`src/rtl/sqrt_stage.sv`:
```
// Bit-serial restoring square root of an unsigned Q10.10 quotient, producing a Q5.10 result.
// Optional build macro SQRT_ROUND_EN adds a round-half-up step after the last result bit.
module sqrt_stage #(
    parameter int unsigned IN_W   = 20,
    parameter int unsigned FRAC_W = 10,
    parameter int unsigned OUT_W  = 15
) (
    input  logic             clk,
    input  logic             rst,
    input  logic             in_valid,
    input  logic [IN_W-1:0]  in_data,
    output logic             in_ready,
    output logic             out_valid,
    output logic [OUT_W-1:0] out_data,
    input  logic             out_ready,
    output logic             drop
);

    localparam int unsigned R_W = IN_W + FRAC_W;
    localparam int unsigned K_W = $clog2(OUT_W);
    localparam logic [K_W-1:0] K_MSB = K_W'(OUT_W - 1);

`ifdef SQRT_ROUND_EN
    typedef enum logic [1:0] {
        IDLE  = 2'd0,
        CALC  = 2'd1,
        DONE  = 2'd2,
        ROUND = 2'd3
    } state_t;
`else
    typedef enum logic [1:0] {
        IDLE = 2'd0,
        CALC = 2'd1,
        DONE = 2'd2
    } state_t;
`endif

    state_t             state_q, state_d;
    logic [R_W-1:0]     r_q, r_d;
    logic [OUT_W-1:0]   y_q, y_d;
    logic [K_W-1:0]     k_q, k_d;
    logic               out_valid_d;
    logic [OUT_W-1:0]   out_data_d;
    logic               drop_d;

    logic [OUT_W-1:0]   trial;
    logic [R_W-1:0]     trial_sq;

    assign in_ready = (state_q == IDLE);

    // Candidate with the current bit set; kept only if its square still fits under R.
    assign trial    = y_q | (OUT_W'(1) << k_q);
    assign trial_sq = R_W'(trial) * R_W'(trial);

`ifdef SQRT_ROUND_EN
    logic [R_W-1:0]     y_sq;
    logic [R_W-1:0]     rem;
    logic               round_up;

    // sqrt(R) >= Y + 0.5 reduces to R - Y*Y > Y for integer R; saturate at the top code.
    assign y_sq     = R_W'(y_q) * R_W'(y_q);
    assign rem      = r_q - y_sq;
    assign round_up = (rem > R_W'(y_q)) && (y_q != {OUT_W{1'b1}});
`endif

    // Next-state and datapath update.
    always_comb begin
        state_d     = state_q;
        r_d         = r_q;
        y_d         = y_q;
        k_d         = k_q;
        out_valid_d = out_valid;
        out_data_d  = out_data;
        drop_d      = in_valid && (state_q != IDLE);

        case (state_q)
            IDLE: begin
                if (in_valid) begin
                    r_d     = {in_data, {FRAC_W{1'b0}}};
                    y_d     = '0;
                    k_d     = K_MSB;
                    state_d = CALC;
                end
            end
            CALC: begin
                if (trial_sq <= r_q) begin
                    y_d = trial;
                end
                if (k_q == '0) begin
`ifdef SQRT_ROUND_EN
                    state_d = ROUND;
`else
                    state_d = DONE;
`endif
                end else begin
                    k_d = k_q - K_W'(1);
                end
            end
`ifdef SQRT_ROUND_EN
            ROUND: begin
                if (round_up) begin
                    y_d = y_q + OUT_W'(1);
                end
                state_d = DONE;
            end
`endif
            DONE: begin
                // First DONE cycle loads the output; a ready seen before valid is ignored.
                if (!out_valid) begin
                    out_valid_d = 1'b1;
                    out_data_d  = y_q;
                end else if (out_ready) begin
                    out_valid_d = 1'b0;
                    state_d     = IDLE;
                end
            end
            default: begin
                state_d = IDLE;
            end
        endcase
    end

    always_ff @(posedge clk or posedge rst) begin
        if (rst) begin
            state_q   <= IDLE;
            r_q       <= '0;
            y_q       <= '0;
            k_q       <= '0;
            out_valid <= 1'b0;
            out_data  <= '0;
            drop      <= 1'b0;
        end else begin
            state_q   <= state_d;
            r_q       <= r_d;
            y_q       <= y_d;
            k_q       <= k_d;
            out_valid <= out_valid_d;
            out_data  <= out_data_d;
            drop      <= drop_d;
        end
    end

endmodule

```
`config.mk`:
```
export PLATFORM = ihp-sg13g2
export DESIGN_NAME = sqrt_stage
export DESIGN_NICKNAME = d
export VERILOG_FILES = /design/src/rtl/sqrt_stage.sv
export SDC_FILE = /design/constraint.sdc
export NUM_CORES = 1
export LEC_CHECK = 0
export BUFFER_PORTS_ARGS = -buffer_cell sg13g2_buf_2
export CAP_MARGIN = 10
export CELL_PAD_IN_SITES_DETAIL_PLACEMENT = 0
export CELL_PAD_IN_SITES_GLOBAL_PLACEMENT = 2
export CORE_MARGIN = 17
export CORE_UTILIZATION = 37
export CTS_CLUSTER_DIAMETER = 200
export DETAILED_ROUTE_END_ITERATION = 7
export GPL_ROUTABILITY_DRIVEN = 0
export GPL_TIMING_DRIVEN = 0
export PLACE_DENSITY_LB_ADDON = 0.08
export SETUP_SLACK_MARGIN = 0.15
export SKIP_LAST_GASP = 1
export SLEW_MARGIN = 20
export SYNTH_ARGS = -nofsm -noshare
export SYNTH_HDL_FRONTEND = slang
export SYNTH_SLANG_ARGS = --single-unit
```
`constraint.sdc`:
```
create_clock -name clk -period 4.64 [get_ports clk]
set_input_delay 0.232 -clock clk [delete_from_list [all_inputs] [get_ports clk]]
set_output_delay 0.232 -clock clk [all_outputs]
set_load 0.01 [all_outputs]
```
Word-level counts from Yosys, hierarchy flattened
Index checks and enable logic that the tools add are counted.
{"block": "classes", "mux": 13, "order_cmp": 1, "reduce_logical": 10, "shift": 1, "bitwise_logic": 2, "addsub": 1, "mul": 1, "eq_ne": 8}
{"cell": "30-bit <= comparator", "count": 1}
{"cell": "15-bit by 15-bit multiplier with 30-bit output", "count": 1}
{"cell": "15-bit two-way mux", "count": 2}
{"cell": "15-bit case mux with 2 select lines", "count": 1}
{"cell": "15-bit bitwise OR", "count": 1}
{"cell": "1-bit by 4-bit left shift with 15-bit output (first input constant)", "count": 1}
{"cell": "2-bit inequality test (second input constant)", "count": 6}
{"cell": "2-bit two-way mux", "count": 4}
{"cell": "4-bit two-way mux", "count": 2}
{"cell": "4-bit case mux with 2 select lines", "count": 1}
{"cell": "2-bit case mux with 3 select lines", "count": 1}
{"cell": "3-bit AND reduction", "count": 2}
{"cell": "4-bit zero test", "count": 1}
{"cell": "2-bit AND reduction", "count": 2}
{"cell": "4-bit AND reduction", "count": 1}
{"cell": "2-bit nonzero test", "count": 2}
{"cell": "4-bit by 1-bit subtractor with 4-bit output (second input constant)", "count": 1}
{"cell": "2-bit by 1-bit equality test with 1-bit output (second input constant)", "count": 1}
{"cell": "2-bit equality test (second input constant)", "count": 1}
{"cell": "2-bit zero test", "count": 1}
{"cell": "1-bit two-way mux", "count": 2}
{"cell": "1-bit logical AND", "count": 1}
{"cell": "1-bit NOT", "count": 1}
{"block": "word_totals", "output_inout_bits": 18, "elab_cells": 44, "input_bits": 24, "regBits": 58}

Logic depth before layout (Yosys ltp)
Gate-level depths: netlist (run 1).
{"block": "logic_depth", "ltp_word": 6, "depth_mapped": 42, "depth_no_buf": 28}

Worst setup path before layout (run 1)
Ideal clock, no wire load.
{"block": "synth_path", "path_type": "register to register", "startpoint": "reg k_q[1]", "endpoint": "reg y_q[14]", "path_stages_with_launch": 40, "setup_slack_ps": -35, "required_ps": 4501, "period_less_slack_ps": 4675, "setup_time_ps": 139, "path_buffers": 11, "arrival_ps": 4537, "cell_sequence": "dfrbpq_1 > buf_8 > nor2b_2 > buf_8 > a21oi_1 > buf_4 > o21ai_1 > xor2_1 > xnor2_1 > mux2_1 > a221oi_1 > buf_2 > a21o_1 > buf_2 > nand3_1 > and3_1 > buf_1 > o21ai_1 > (+4 left out) > xnor2_1 > a221oi_1 > buf_1 > a221oi_1 > a21o_2 > and2_2 > xor2_1 > xnor2_1 > nand3_1 > or4_1 > o21ai_1 > a221oi_1 > nor3_1 > nor3_2 > nand2b_2 > buf_8 > buf_16 > a221oi_1"}
{"block": "synth_between", "elab_chain_len": 6, "word_cells_on_any_way": 8, "cone_classes": "mul (1); order compare (1); eq/ne (1); shift (1); mux (2); bitwise (1); reduce/logical (1)"}
{"element": "from (decl)", "line_no": "41", "rtl": "logic [K_W-1:0] k_q, k_d;"}
{"element": "from (signal assigned)", "line_no": "136", "rtl": "k_q <= k_d;"}
{"element": "1-bit by 4-bit left shift with 15-bit output (*)", "line_no": "52", "rtl": "assign trial = y_q | (OUT_W'(1) << k_q);"}
{"element": "15-bit bitwise OR (*)", "line_no": "52"}
{"element": "15-bit by 15-bit multiplier with 30-bit output", "line_no": "53", "rtl": "assign trial_sq = R_W'(trial) * R_W'(trial);"}
{"element": "30-bit <= comparator", "line_no": "86", "rtl": "if (trial_sq <= r_q) begin"}
{"element": "2-bit inequality test (no line)"}
{"element": "3-bit AND reduction (no line)"}
{"element": "to (signal assigned)", "line_no": "135", "rtl": "y_q <= y_d;"}
{"element": "to (decl)", "line_no": "40", "rtl": "logic [OUT_W-1:0] y_q, y_d;"}
Every way passes the cells marked *; elsewhere a longest branch is shown, timed or not. The select of a mux whose other input is x is not followed.
A chain may end at the register's enable or synchronous reset.

Worst setup path in the final report (run 1)
{"block": "layout_path", "startpoint": "reg k_q[1]", "endpoint": "reg y_q[13]"}
The elaborated chain is that of the path after synthesis.

==> results_dict.tcl, run 1 <==
set metrics [dict create \
    tightest_slew_ns 0.372 \
    grt_metal2_usage_pct 30.6 \
    outcome "finished, violations left" \
    well_tap_count 0 \
    detail_route.wirelength_mm 106 \
    groute.usage.overall_pct 13.7 \
    cp_dominant_cell_by_count "sg13g2_buf_2" \
    final.min_clock_period_ns 5.77 \
    antennaDiodeCount 0 \
    drt_pre_antenna_iters 5 \
    critical_path.max_fanout 8 \
    drc 0 \
    vias_per_cell 6.80 \
    critPathArrivalTime_ns 5.84 \
    power_uw 11000 \
    number_of_clock_buffers_inserted_by_tritoncts 17 \
    initialDrtViolationCount 1807 \
    pins_over_their_fanout_limit 1 \
    clock_skew_ns 0.0146 \
    finalCoreUtilization_pct 46.3 \
    syn_to_final_growth_pct 22.5 \
    synth-simple-area-share_pct 31.9 \
    gr_busiest_metal "Metal2" \
    detail-route-antenna-nets 0 \
    yosys_warnings 1 \
    metal3_routing_resource_usage_after_global_routing_pct 22.7 \
    grt_overflow 0 \
    timing.critical_path.to_type "register" \
    rsz0062_at_grt "yes" \
    worst_skew_pair.late_latency_ns 0.23 \
    yosys.cell_types.count 39 \
    timing.final.ws_setup_ns -1.13 \
    htree_num_levels 4 \
    proportion_of_layout_cells_with_a_drive_suffix_above_1_pct 17.7 \
    clk_transition_reported_paths_ns 0.03 \
    setup_tns_ns -16.13 \
    die-width_um 315 \
    crit_type "register to register" \
    most-common-layout-cells "sg13g2_buf_1 (443), sg13g2_buf_2 (271), sg13g2_o21ai_1 (246), sg13g2_nand2_1 (238), sg13g2_xnor2_1 (191)" \
    max_freq_ghz 0.173 \
    antenna_found_initial 0 \
    clk_path_buf_depth 2 \
    metal4_grt_util_pct 1.76 \
    number_of_instances_in_the_synthesized_netlist 2620 \
    timing.critical_path.required_ns 4.71 \
    largest_family_of_logic_cells_by_synthesized_area "simple AND/OR/NAND/NOR gates" \
    final-hold-violation-count 0 \
    total_leakage_power_uw 2.77 \
    layout_commonest_cell "sg13g2_buf_1" \
    dieHeight_um 315 \
    hold_class "primary input to register" \
    grt_max_degree 17 \
    synth_area_sq_um 29300 \
    synthesis.nets 2644 \
    worst_path_largest_cell_delay_ns 0.22 \
    start_kind "register" \
    wire_length_of_the_first_global_routing_pass_mm 153 \
    synth-xor-area-share_pct 12.2 \
    timing.max_slew.rel_slack_pct 85.2 \
    peakVddDrop_v 0.00973 \
    cts_sinks 58 \
    holdBufCountCts 0 \
    clock_tree_from_tritoncts "done" \
    synth_compound_area_share_pct 26.1 \
    portion_of_the_post_synthesis_area_used_by_sequential_elements_pct 9.70 \
    worst_path_max_delay_cell "sg13g2_o21ai_1" \
    synth-seq-cells 58 \
    floorplan.die_area_sq_um 99400 \
    failing_checks "fanout limit, setup timing" \
    drv.max_cap_violation_count 0 \
    p_per_area_nw_per_um2 306 \
    initial_utilization_pct 37.8 \
    routed_wire_length_per_instance_um 33.9 \
    drv_slew 0 \
    vias 21227 \
    hpwlAfterDp_mm 85.2 \
    setup_violations 15 \
    vias_in_the_first_global_route 20475 \
    boundaryPins 42 \
    floorplan.rows 73 \
    synth-main-ff-cell "sg13g2_dfrbpq_1" \
    finalNetCount 3143 \
    holdWs_ns 0.205 \
    post-route-period-util_pct 124 \
    synth.area.mux_share_pct 5.89 \
    placeable_core_area_sq_um 77500 \
    cts_root_buf "sg13g2_buf_16" \
    port_buffer_count 40 \
    synth_area_per_cell_sq_um 11.2 \
]
## cell usage after synthesis, types with 3 or more instances
library cell | instances | area share (%)
sg13g2_o21ai_1 | 246 | 7.6
sg13g2_a21oi_1 | 180 | 5.6
sg13g2_nor2b_1 | 43 | 1.3
sg13g2_a22oi_1 | 84 | 3.1
sg13g2_nand3_1 | 92 | 2.9
sg13g2_nor3_2 | 3 | 0.17
sg13g2_and3_1 | 30 | 1.3
sg13g2_buf_2 | 101 | 3.1
sg13g2_xnor2_1 | 191 | 9.5
sg13g2_nand2_1 | 250 | 6.2
sg13g2_or4_1 | 13 | 0.64
sg13g2_nand4_1 | 52 | 1.9
sg13g2_xor2_1 | 56 | 2.8
sg13g2_nor4_2 | 3 | 0.22
sg13g2_nor4_1 | 33 | 1.2
sg13g2_nand3b_1 | 20 | 0.87
sg13g2_dfrbpq_1 | 58 | 9.7
sg13g2_inv_1 | 64 | 1.2
sg13g2_buf_16 | 5 | 0.77
sg13g2_or2_1 | 58 | 1.8
sg13g2_buf_8 | 17 | 1.4
sg13g2_buf_4 | 37 | 1.8
sg13g2_a221oi_1 | 98 | 4.9
sg13g2_and2_1 | 95 | 2.9
sg13g2_and4_1 | 22 | 1.1
sg13g2_a21o_1 | 104 | 4.5
sg13g2_buf_1 | 234 | 5.8
sg13g2_nor2_1 | 180 | 4.5
sg13g2_mux2_1 | 95 | 5.9
sg13g2_nor3_1 | 71 | 2.2
sg13g2_or3_1 | 27 | 1.2
sg13g2_a21oi_2 | 7 | 0.35
sg13g2_nand2b_1 | 43 | 1.3
## timing repair
action / in CTS / in global routing
endpoints found under the setup margin: 15 / 15
setup buffers: 227 / 65
cloned: 0 / 0
pin swaps: 165 / 89
gates resized for setup: 345 / 56
## per-stage QoR
stage / instances / worst slack (ns) / area [sq um]
after global placement: 2660 / -1.49 / 29700
after detailed placement: 2808 / -2.82 / 30800
after CTS: 3058 / -1.01 / 35100
after global routing: 3123 / -1.51 / 35900
after floorplan: 2620 / -0.0174 / 29300
final: 3123 / -1.13 / 35900
## worst max-delay path: cells and delay by family, from the launching register on
family          cells  cell delay [ns]
flops               1             0.18
compound gates     10             1.27
buf+inv            20             2.08
simple gates        9             1.20
xor+xnor            7             0.83
## worst paths after layout
check | slack (ns) | endpoint | depth (start not counted) | startpoint
worst min register to register | 0.31 | out_valid | 2 | out_valid
min in group asynchronous | 0.50 | r_q[10] | 3 | rst
worst max register to register | -1.13 | y_q[13] | 46 | k_q[1]
worst max-delay path | -1.13 | y_q[13] | 46 | k_q[1]
worst min-delay path | 0.20 | r_q[16] | 2 | in_data[6]
max in group asynchronous | 3.10 | y_q[12] | 6 | rst
## layer usage
| layer | routed length [um] | up-vias |
|---|---|---|
| Metal5 | 1250 | - |
| Metal4 | 10000 | 90 |
| Metal3 | 47800 | 1188 |
| Metal2 | 46700 | 9831 |
| Metal1 | - | 10118 |
## cell families after synthesis
family,count (synthesis)
AND/OR/NAND/NOR,1040
XOR/XNOR,247
buffers and inverters,460
multiplexers,95
AO/OA/AOI/OAI,720
flip-flops,58
## flip-flops by register name, indices dropped and copies added, names as in the netlist
register,flops
state_q,2
r_q,20
out_valid,1
out_data,15
drop,1
k_q,4
y_q,15
## final cells by class
type / instances / area (sq um)
Buffer: 394 / 4220
Clock buffer: 17 / 771
Clock inverter: 6 / 32.7
Fill cell: 5072 / 41600
Inverter: 66 / 372
Multi-Input combinational cell: 2102 / 22700
Sequential cell: 58 / 2840
Timing Repair Buffer: 480 / 4920
## where the power goes
group / switching, uW / internal, uW
Combinational: 5160 / 4070
Clock: 236 / 532
Sequential: 54.0 / 906
No activity file was read; power rests on OpenSTA's default activity.
==> inputs of run 2 (changes only) <==
--- a/config.mk
+++ b/config.mk
@@ -16,6 +16,7 @@
 export GPL_ROUTABILITY_DRIVEN = 0
 export GPL_TIMING_DRIVEN = 0
 export PLACE_DENSITY_LB_ADDON = 0.08
+export REMOVE_ABC_BUFFERS = 1
 export SETUP_SLACK_MARGIN = 0.15
 export SKIP_LAST_GASP = 1
 export SLEW_MARGIN = 20
==> run 2 against run 1 <==
Compared with the run above:
- the flow still finishes with violations (fanout limit, setup timing)
- critical endpoint is now y_q[6]
- clock-buffer cell count stayed put
- sequential share of layout area is 0.63 points higher
- critical path type unchanged
- sequential cell count stayed put
==> results_dict.tcl, run 2 (synthesized netlist as in run 1, its figures left out) <==
set metrics [dict create \
    vias_per_cell 6.86 \
    floorplan.rows 73 \
    final-hold-violation-count 0 \
    clock_tree_from_tritoncts "done" \
    antenna_found_initial 0 \
    start_kind "register" \
    worst_path_largest_cell_delay_ns 0.26 \
    vias_in_the_first_global_route 19057 \
    cts_root_buf "sg13g2_buf_16" \
    initialDrtViolationCount 1604 \
    regToRegSetupSlack_ns -0.90 \
    routed_wire_length_per_instance_um 33.2 \
    total_leakage_power_uw 2.89 \
    most-common-layout-cells "sg13g2_buf_1 (363), sg13g2_o21ai_1 (246), sg13g2_nand2_1 (241), sg13g2_buf_2 (194), sg13g2_xnor2_1 (191)" \
    die-width_um 315 \
    clk_path_buf_depth 2 \
    largest_register "r_q" \
    critical_path.max_fanout 8 \
    initial_utilization_pct 37.8 \
    clock_skew_ns 0.0139 \
    failing_checks "fanout limit, setup timing" \
    grt_max_degree 17 \
    worst_path_max_delay_cell "sg13g2_buf_1" \
    layout_commonest_cell "sg13g2_buf_1" \
    setup_violations 15 \
    critPathArrivalTime_ns 5.61 \
    timing.critical_path.to_type "register" \
    tightest_slew_ns 0.645 \
    drv.max_cap_violation_count 0 \
    well_tap_count 0 \
    max_freq_ghz 0.180 \
    layout_top_registers "r_q: 20 flops, out_data: 15 flops, y_q: 15 flops" \
    crit_type "register to register" \
    worstSetupStartpoint "y_q[7]" \
    placeable_core_area_sq_um 77500 \
    finalNetCount 2920 \
    vias 19908 \
    clk_transition_reported_paths_ns 0.03 \
    rsz0062_at_grt "yes" \
    detail_route.wirelength_mm 96.2 \
    proportion_of_layout_cells_with_a_drive_suffix_above_1_pct 14.8 \
    peakVddDrop_v 0.0134 \
    pins_over_their_fanout_limit 1 \
    timing.final.ws_setup_ns -0.901 \
    cts_sinks 58 \
    drv_slew 0 \
    boundaryPins 42 \
    syn_to_final_growth_pct 13.6 \
    post-route-period-util_pct 119 \
    port_buffer_count 41 \
    drc 0 \
    worst_skew_pair.late_latency_ns 0.23 \
    max_reg_flops 20 \
    cp-endpoint "y_q[6]" \
    cp_dominant_cell_by_count "sg13g2_a221oi_1" \
    nFillCells 5184 \
    timing.max_slew.rel_slack_pct 74.3 \
    wire_length_of_the_first_global_routing_pass_mm 140 \
    outcome "finished, violations left" \
    detail-route-antenna-nets 0 \
    p_per_area_nw_per_um2 303 \
    drt_pre_antenna_iters 5 \
    holdWs_ns 0.201 \
    hold_class "primary input to register" \
    number_of_cells_on_the_worst_reg_to_reg_path 38 \
    number_of_clock_buffers_inserted_by_tritoncts 17 \
    worst_slack_after_detailed_placement_ns -3.03 \
    holdBufCountCts 0 \
    grt_overflow 0 \
    groute.usage.overall_pct 12.4 \
    regToRegEndpoint "y_q[6]" \
    hpwlAfterDp_mm 75.8 \
    floorplan.die_area_sq_um 99400 \
    final.min_clock_period_ns 5.54 \
    antennaDiodeCount 0 \
    dieHeight_um 315 \
    cell_count_of_the_worst_hold_path 2 \
    htree_num_levels 4 \
    timing.critical_path.required_ns 4.71 \
    r2r-start "y_q[7]" \
]
run 2: cell count changes in the layout (fill, tap and decap cells not counted), sizes merged:
| cell | change |
|---|---|
| buf | -223 |
run 2: how the worst min path moves through the flow:
stage | startpoint | endpoint | slack, ns
6_report | in_data[14] | r_q[24] | 0.20
5_1_grt | in_data[19] | r_q[29] | 0.15
4_1_cts | in_data[17] | r_q[27] | 0.14
3_5_place_dp | out_data[5] | out_data[5] | 0.31
3_3_place_gp | out_valid | out_valid | 0.30
2_1_floorplan | r_q[29] | r_q[29] | 0.30
run 2: critical path: cells and delay by family, from the launching register on:
family	cells	cell delay [ns]
xor+xnor	4	0.54
compound gates	11	1.44
mux	2	0.35
simple gates	11	1.55
buf+inv	10	1.33
flops	1	0.17
run 2: through the flow:
| step | total power (uW) | instance area, sq um | instances | utilization, % | setup TNS (ns) |
|---|---|---|---|---|---|
| floorplan | 5430 | 25500 | 2226 | - | -16.65 |
| global placement | 7070 | 25900 | 2267 | 33.4 | -62.67 |
| detailed placement | 7500 | 27500 | 2497 | 35.6 | -44.72 |
| CTS | 9660 | 32500 | 2832 | 42.0 | -11.57 |
| global route | 10800 | 33300 | 2900 | 42.9 | -17.84 |
| finish | 10100 | 33300 | 2900 | 42.9 | -12.90 |
run 2: routing by layer:
layer / share of wire (%) / GRT usage, % / vias up / wire length (um)
Metal4: 8.4 / 1.55 / 83 / 8070
Metal5: 1.4 / 0.467 / - / 1340
Metal3: 45 / 20.5 / 915 / 43400
Metal1: - / - / 9678 / -
Metal2: 45 / 28.0 / 9232 / 43400
run 2: power by group:
group	switching, uW	total, uW	internal (uW)
registers	92.9	1000	908
logic	4790	8300	3500
clock network	239	773	532
run 2: area by class of cell:
cell class | count | area, sq um | area share [%]
multi-input cells | 2102 | 22800 | 68.5
repair buffers | 651 | 6480 | 19.5
flip-flops and latches | 58 | 2840 | 8.55
clock buffers | 17 | 771 | 2.32
inverters | 66 | 365 | 1.10
clock inverters | 6 | 32.7 | 0.0982
run 2: what timing repair did:
| action | 4_1_cts | 5_1_grt |
|---|---|---|
| endpoints found under the setup margin | 15 | 15 |
| gates cloned | 0 | 0 |
| setup buffers | 312 | 68 |
| pin swaps | 190 | 110 |
| hold endpoints to repair | 0 | 0 |
| gates resized for setup | 326 | 45 |
==> inputs of run 3 (changes only) <==
--- a/config.mk
+++ b/config.mk
@@ -11,10 +11,9 @@
 export CELL_PAD_IN_SITES_GLOBAL_PLACEMENT = 2
 export CORE_MARGIN = 17
 export CORE_UTILIZATION = 37
-export CTS_CLUSTER_DIAMETER = 200
+export CTS_CLUSTER_DIAMETER = 80
 export DETAILED_ROUTE_END_ITERATION = 7
 export GPL_ROUTABILITY_DRIVEN = 0
-export GPL_TIMING_DRIVEN = 0
 export PLACE_DENSITY_LB_ADDON = 0.08
 export REMOVE_ABC_BUFFERS = 1
 export SETUP_SLACK_MARGIN = 0.15
==> run 3 against run 2 <==
Compared with the run above:
- the run still ends with fanout limit, setup timing unresolved
- worst setup slack better by 0.36 ns
- sequential power grew 4%
- sequential cell count unchanged
- worst hold slack worse by 0.0076 ns
- die area unchanged
- clock power decreased by 0.6%
==> results_dict.tcl, run 3 (synthesized netlist as in run 1, its figures left out) <==
set metrics [dict create \
    outcome "finished, violations left" \
    failing_checks "fanout limit, setup timing" \
    r2r-start "k_q[0]" \
    initialDrtViolationCount 1459 \
    layout_top_registers "r_q: 20 flops, out_data: 15 flops, y_q: 15 flops" \
    floorplan.rows 73 \
    detail-route-antenna-nets 0 \
    holdBufCountCts 0 \
    worst_skew_pair.late_latency_ns 0.23 \
    metal4_grt_util_pct 0.466 \
    timing.critical_path.to_type "register" \
    drv_slew 0 \
    antennaDiodeCount 0 \
    stdcell_count 3622 \
    tightest_slew_ns 0.428 \
    finalCoreUtilization_pct 49.3 \
    die-width_um 315 \
    timing.final.ws_setup_ns -0.543 \
    critical_path.max_fanout 8 \
    worstHoldEndpoint "r_q[23]" \
    worstSetupStartpoint "k_q[0]" \
    power_switching_uw 5170 \
    layout_commonest_cell "sg13g2_buf_1" \
    boundaryPins 42 \
    initial_utilization_pct 37.8 \
    peakVddDrop_v 0.0174 \
    wire_length_of_the_first_global_routing_pass_mm 144 \
    finalInstanceArea_sq_um 38200 \
    rsz0062_at_grt "yes" \
    detail_route.wirelength_mm 94.6 \
    dp_cells 3458 \
    grt_metal2_usage_pct 29.4 \
    syn_to_final_growth_pct 30.5 \
    max_freq_ghz 0.193 \
    htree_num_levels 4 \
    proportion_of_layout_cells_with_a_drive_suffix_above_1_pct 12.8 \
    final.min_clock_period_ns 5.18 \
    groute.usage.overall_pct 12.3 \
    clk_transition_reported_paths_ns 0.03 \
    drc 0 \
    worstHoldStart "in_data[13]" \
    largest_register "r_q" \
    clock_tree_from_tritoncts "done" \
    antenna_found_initial 0 \
    cts_root_buf "sg13g2_buf_16" \
    pins_over_their_fanout_limit 1 \
    grt_overflow 0 \
    switching_fraction_of_total_power_pct 48.7 \
    clock_skew_ns 0.0109 \
    grt_max_degree 17 \
    regToRegEndpoint "y_q[0]" \
    worst_path_largest_cell_delay_ns 0.23 \
    drv.max_cap_violation_count 0 \
    placeable_core_area_sq_um 77500 \
    drt_pre_antenna_iters 5 \
    p_per_area_nw_per_um2 278 \
    power_frac_comb_pct 83.0 \
    hpwlAfterDp_mm 79.4 \
    number_of_clock_buffers_inserted_by_tritoncts 17 \
    final-hold-violation-count 0 \
    timing.max_slew.rel_slack_pct 82.9 \
    dpl-instance-area_sq_um 35600 \
    critPathArrivalTime_ns 5.30 \
    cts_sinks 58 \
    power_frac_clock_pct 7.2 \
    worst_path_max_delay_cell "sg13g2_dfrbpq_2" \
    metal3_routing_resource_usage_after_global_routing_pct 20.3 \
    floorplan.die_area_sq_um 99400 \
    setup_violations 15 \
    total_leakage_power_uw 2.61 \
    hold_class "primary input to register" \
    cell_internal_pwr_uw 5460 \
    dieHeight_um 315 \
    timing.critical_path.required_ns 4.75 \
    port_buffer_count 41 \
    regToRegSetupSlack_ns -0.54 \
    vias_per_cell 6.14 \
    routed_wire_length_per_instance_um 26.1 \
    vias 22246 \
    most-common-layout-cells "sg13g2_buf_1 (1,021), sg13g2_buf_2 (269), sg13g2_nand2_1 (248), sg13g2_o21ai_1 (246), sg13g2_xnor2_1 (191)" \
    crit_type "register to register" \
    clk_path_buf_depth 2 \
    well_tap_count 0 \
    gr_busiest_metal "Metal2" \
    post-route-period-util_pct 112 \
    cell_count_of_the_worst_hold_path 2 \
    vias_in_the_first_global_route 21642 \
    max_reg_flops 20 \
    finalNetCount 3642 \
    start_kind "register" \
    number_of_cells_on_the_worst_reg_to_reg_path 39 \
    share_seq_of_total_power_pct 9.7 \
]
## run 3: area by class of cell
class	instances	area, sq um
clock buffer	17	771
clock inverter	6	32.7
fill	5044	39300
inverter	66	365
multi-input combinational	2102	22600
sequential	58	2850
timing repair buffer	1373	11600
## run 3: worst max path at each step
stage	endpoint	slack, ns	depth (start not counted)
finish	y_q[0]	-0.54	39
global placement	y_q[0]	-0.63	35
detailed placement	y_q[7]	-0.63	36
global route	y_q[2]	-0.95	39
floorplan	y_q[3]	-1.13	28
CTS	y_q[13]	-0.45	38
## run 3: routing by layer
metal	wire, um	share of wire (%)
Metal4	5710	6.0
Metal5	339	0.36
Metal3	42700	45
Metal2	45800	48
## run 3: critical path, delay by kind of cell, from the launching register on
family	cells	cell delay [ns]
simple gates	12	1.55
mux	1	0.19
compound gates	14	1.87
flops	1	0.23
buf+inv	11	1.13
xor+xnor	1	0.09
## run 3: what timing repair did
| item | 4_1_cts | 5_1_grt |
|---|---|---|
| pin swaps | 127 | 72 |
| setup buffers | 119 | 22 |
| gates resized for setup | 124 | 37 |
| endpoints found under the setup margin | 15 | 15 |
## run 3: per-stage QoR
step                worst slack (ns)  TNS (ns)  power, uW  hold slack [ns]
floorplan                      -1.13    -16.65       5430            0.299
global placement              -0.628     -9.37       9090            0.296
detailed placement            -0.625     -8.90       9220            0.309
CTS                           -0.447     -6.32      10400            0.135
global route                  -0.954    -13.63      11500            0.145
finish                        -0.543     -7.51      10600            0.193
## run 3: power groups by stage
stage	clock network, uW	registers (uW)	logic (uW)
2_1_floorplan	0	1120	4300
3_3_place_gp	0	1030	8060
3_5_place_dp	0	1030	8180
4_1_cts	786	1040	8590
5_1_grt	811	1050	9630
6_report	768	1040	8830
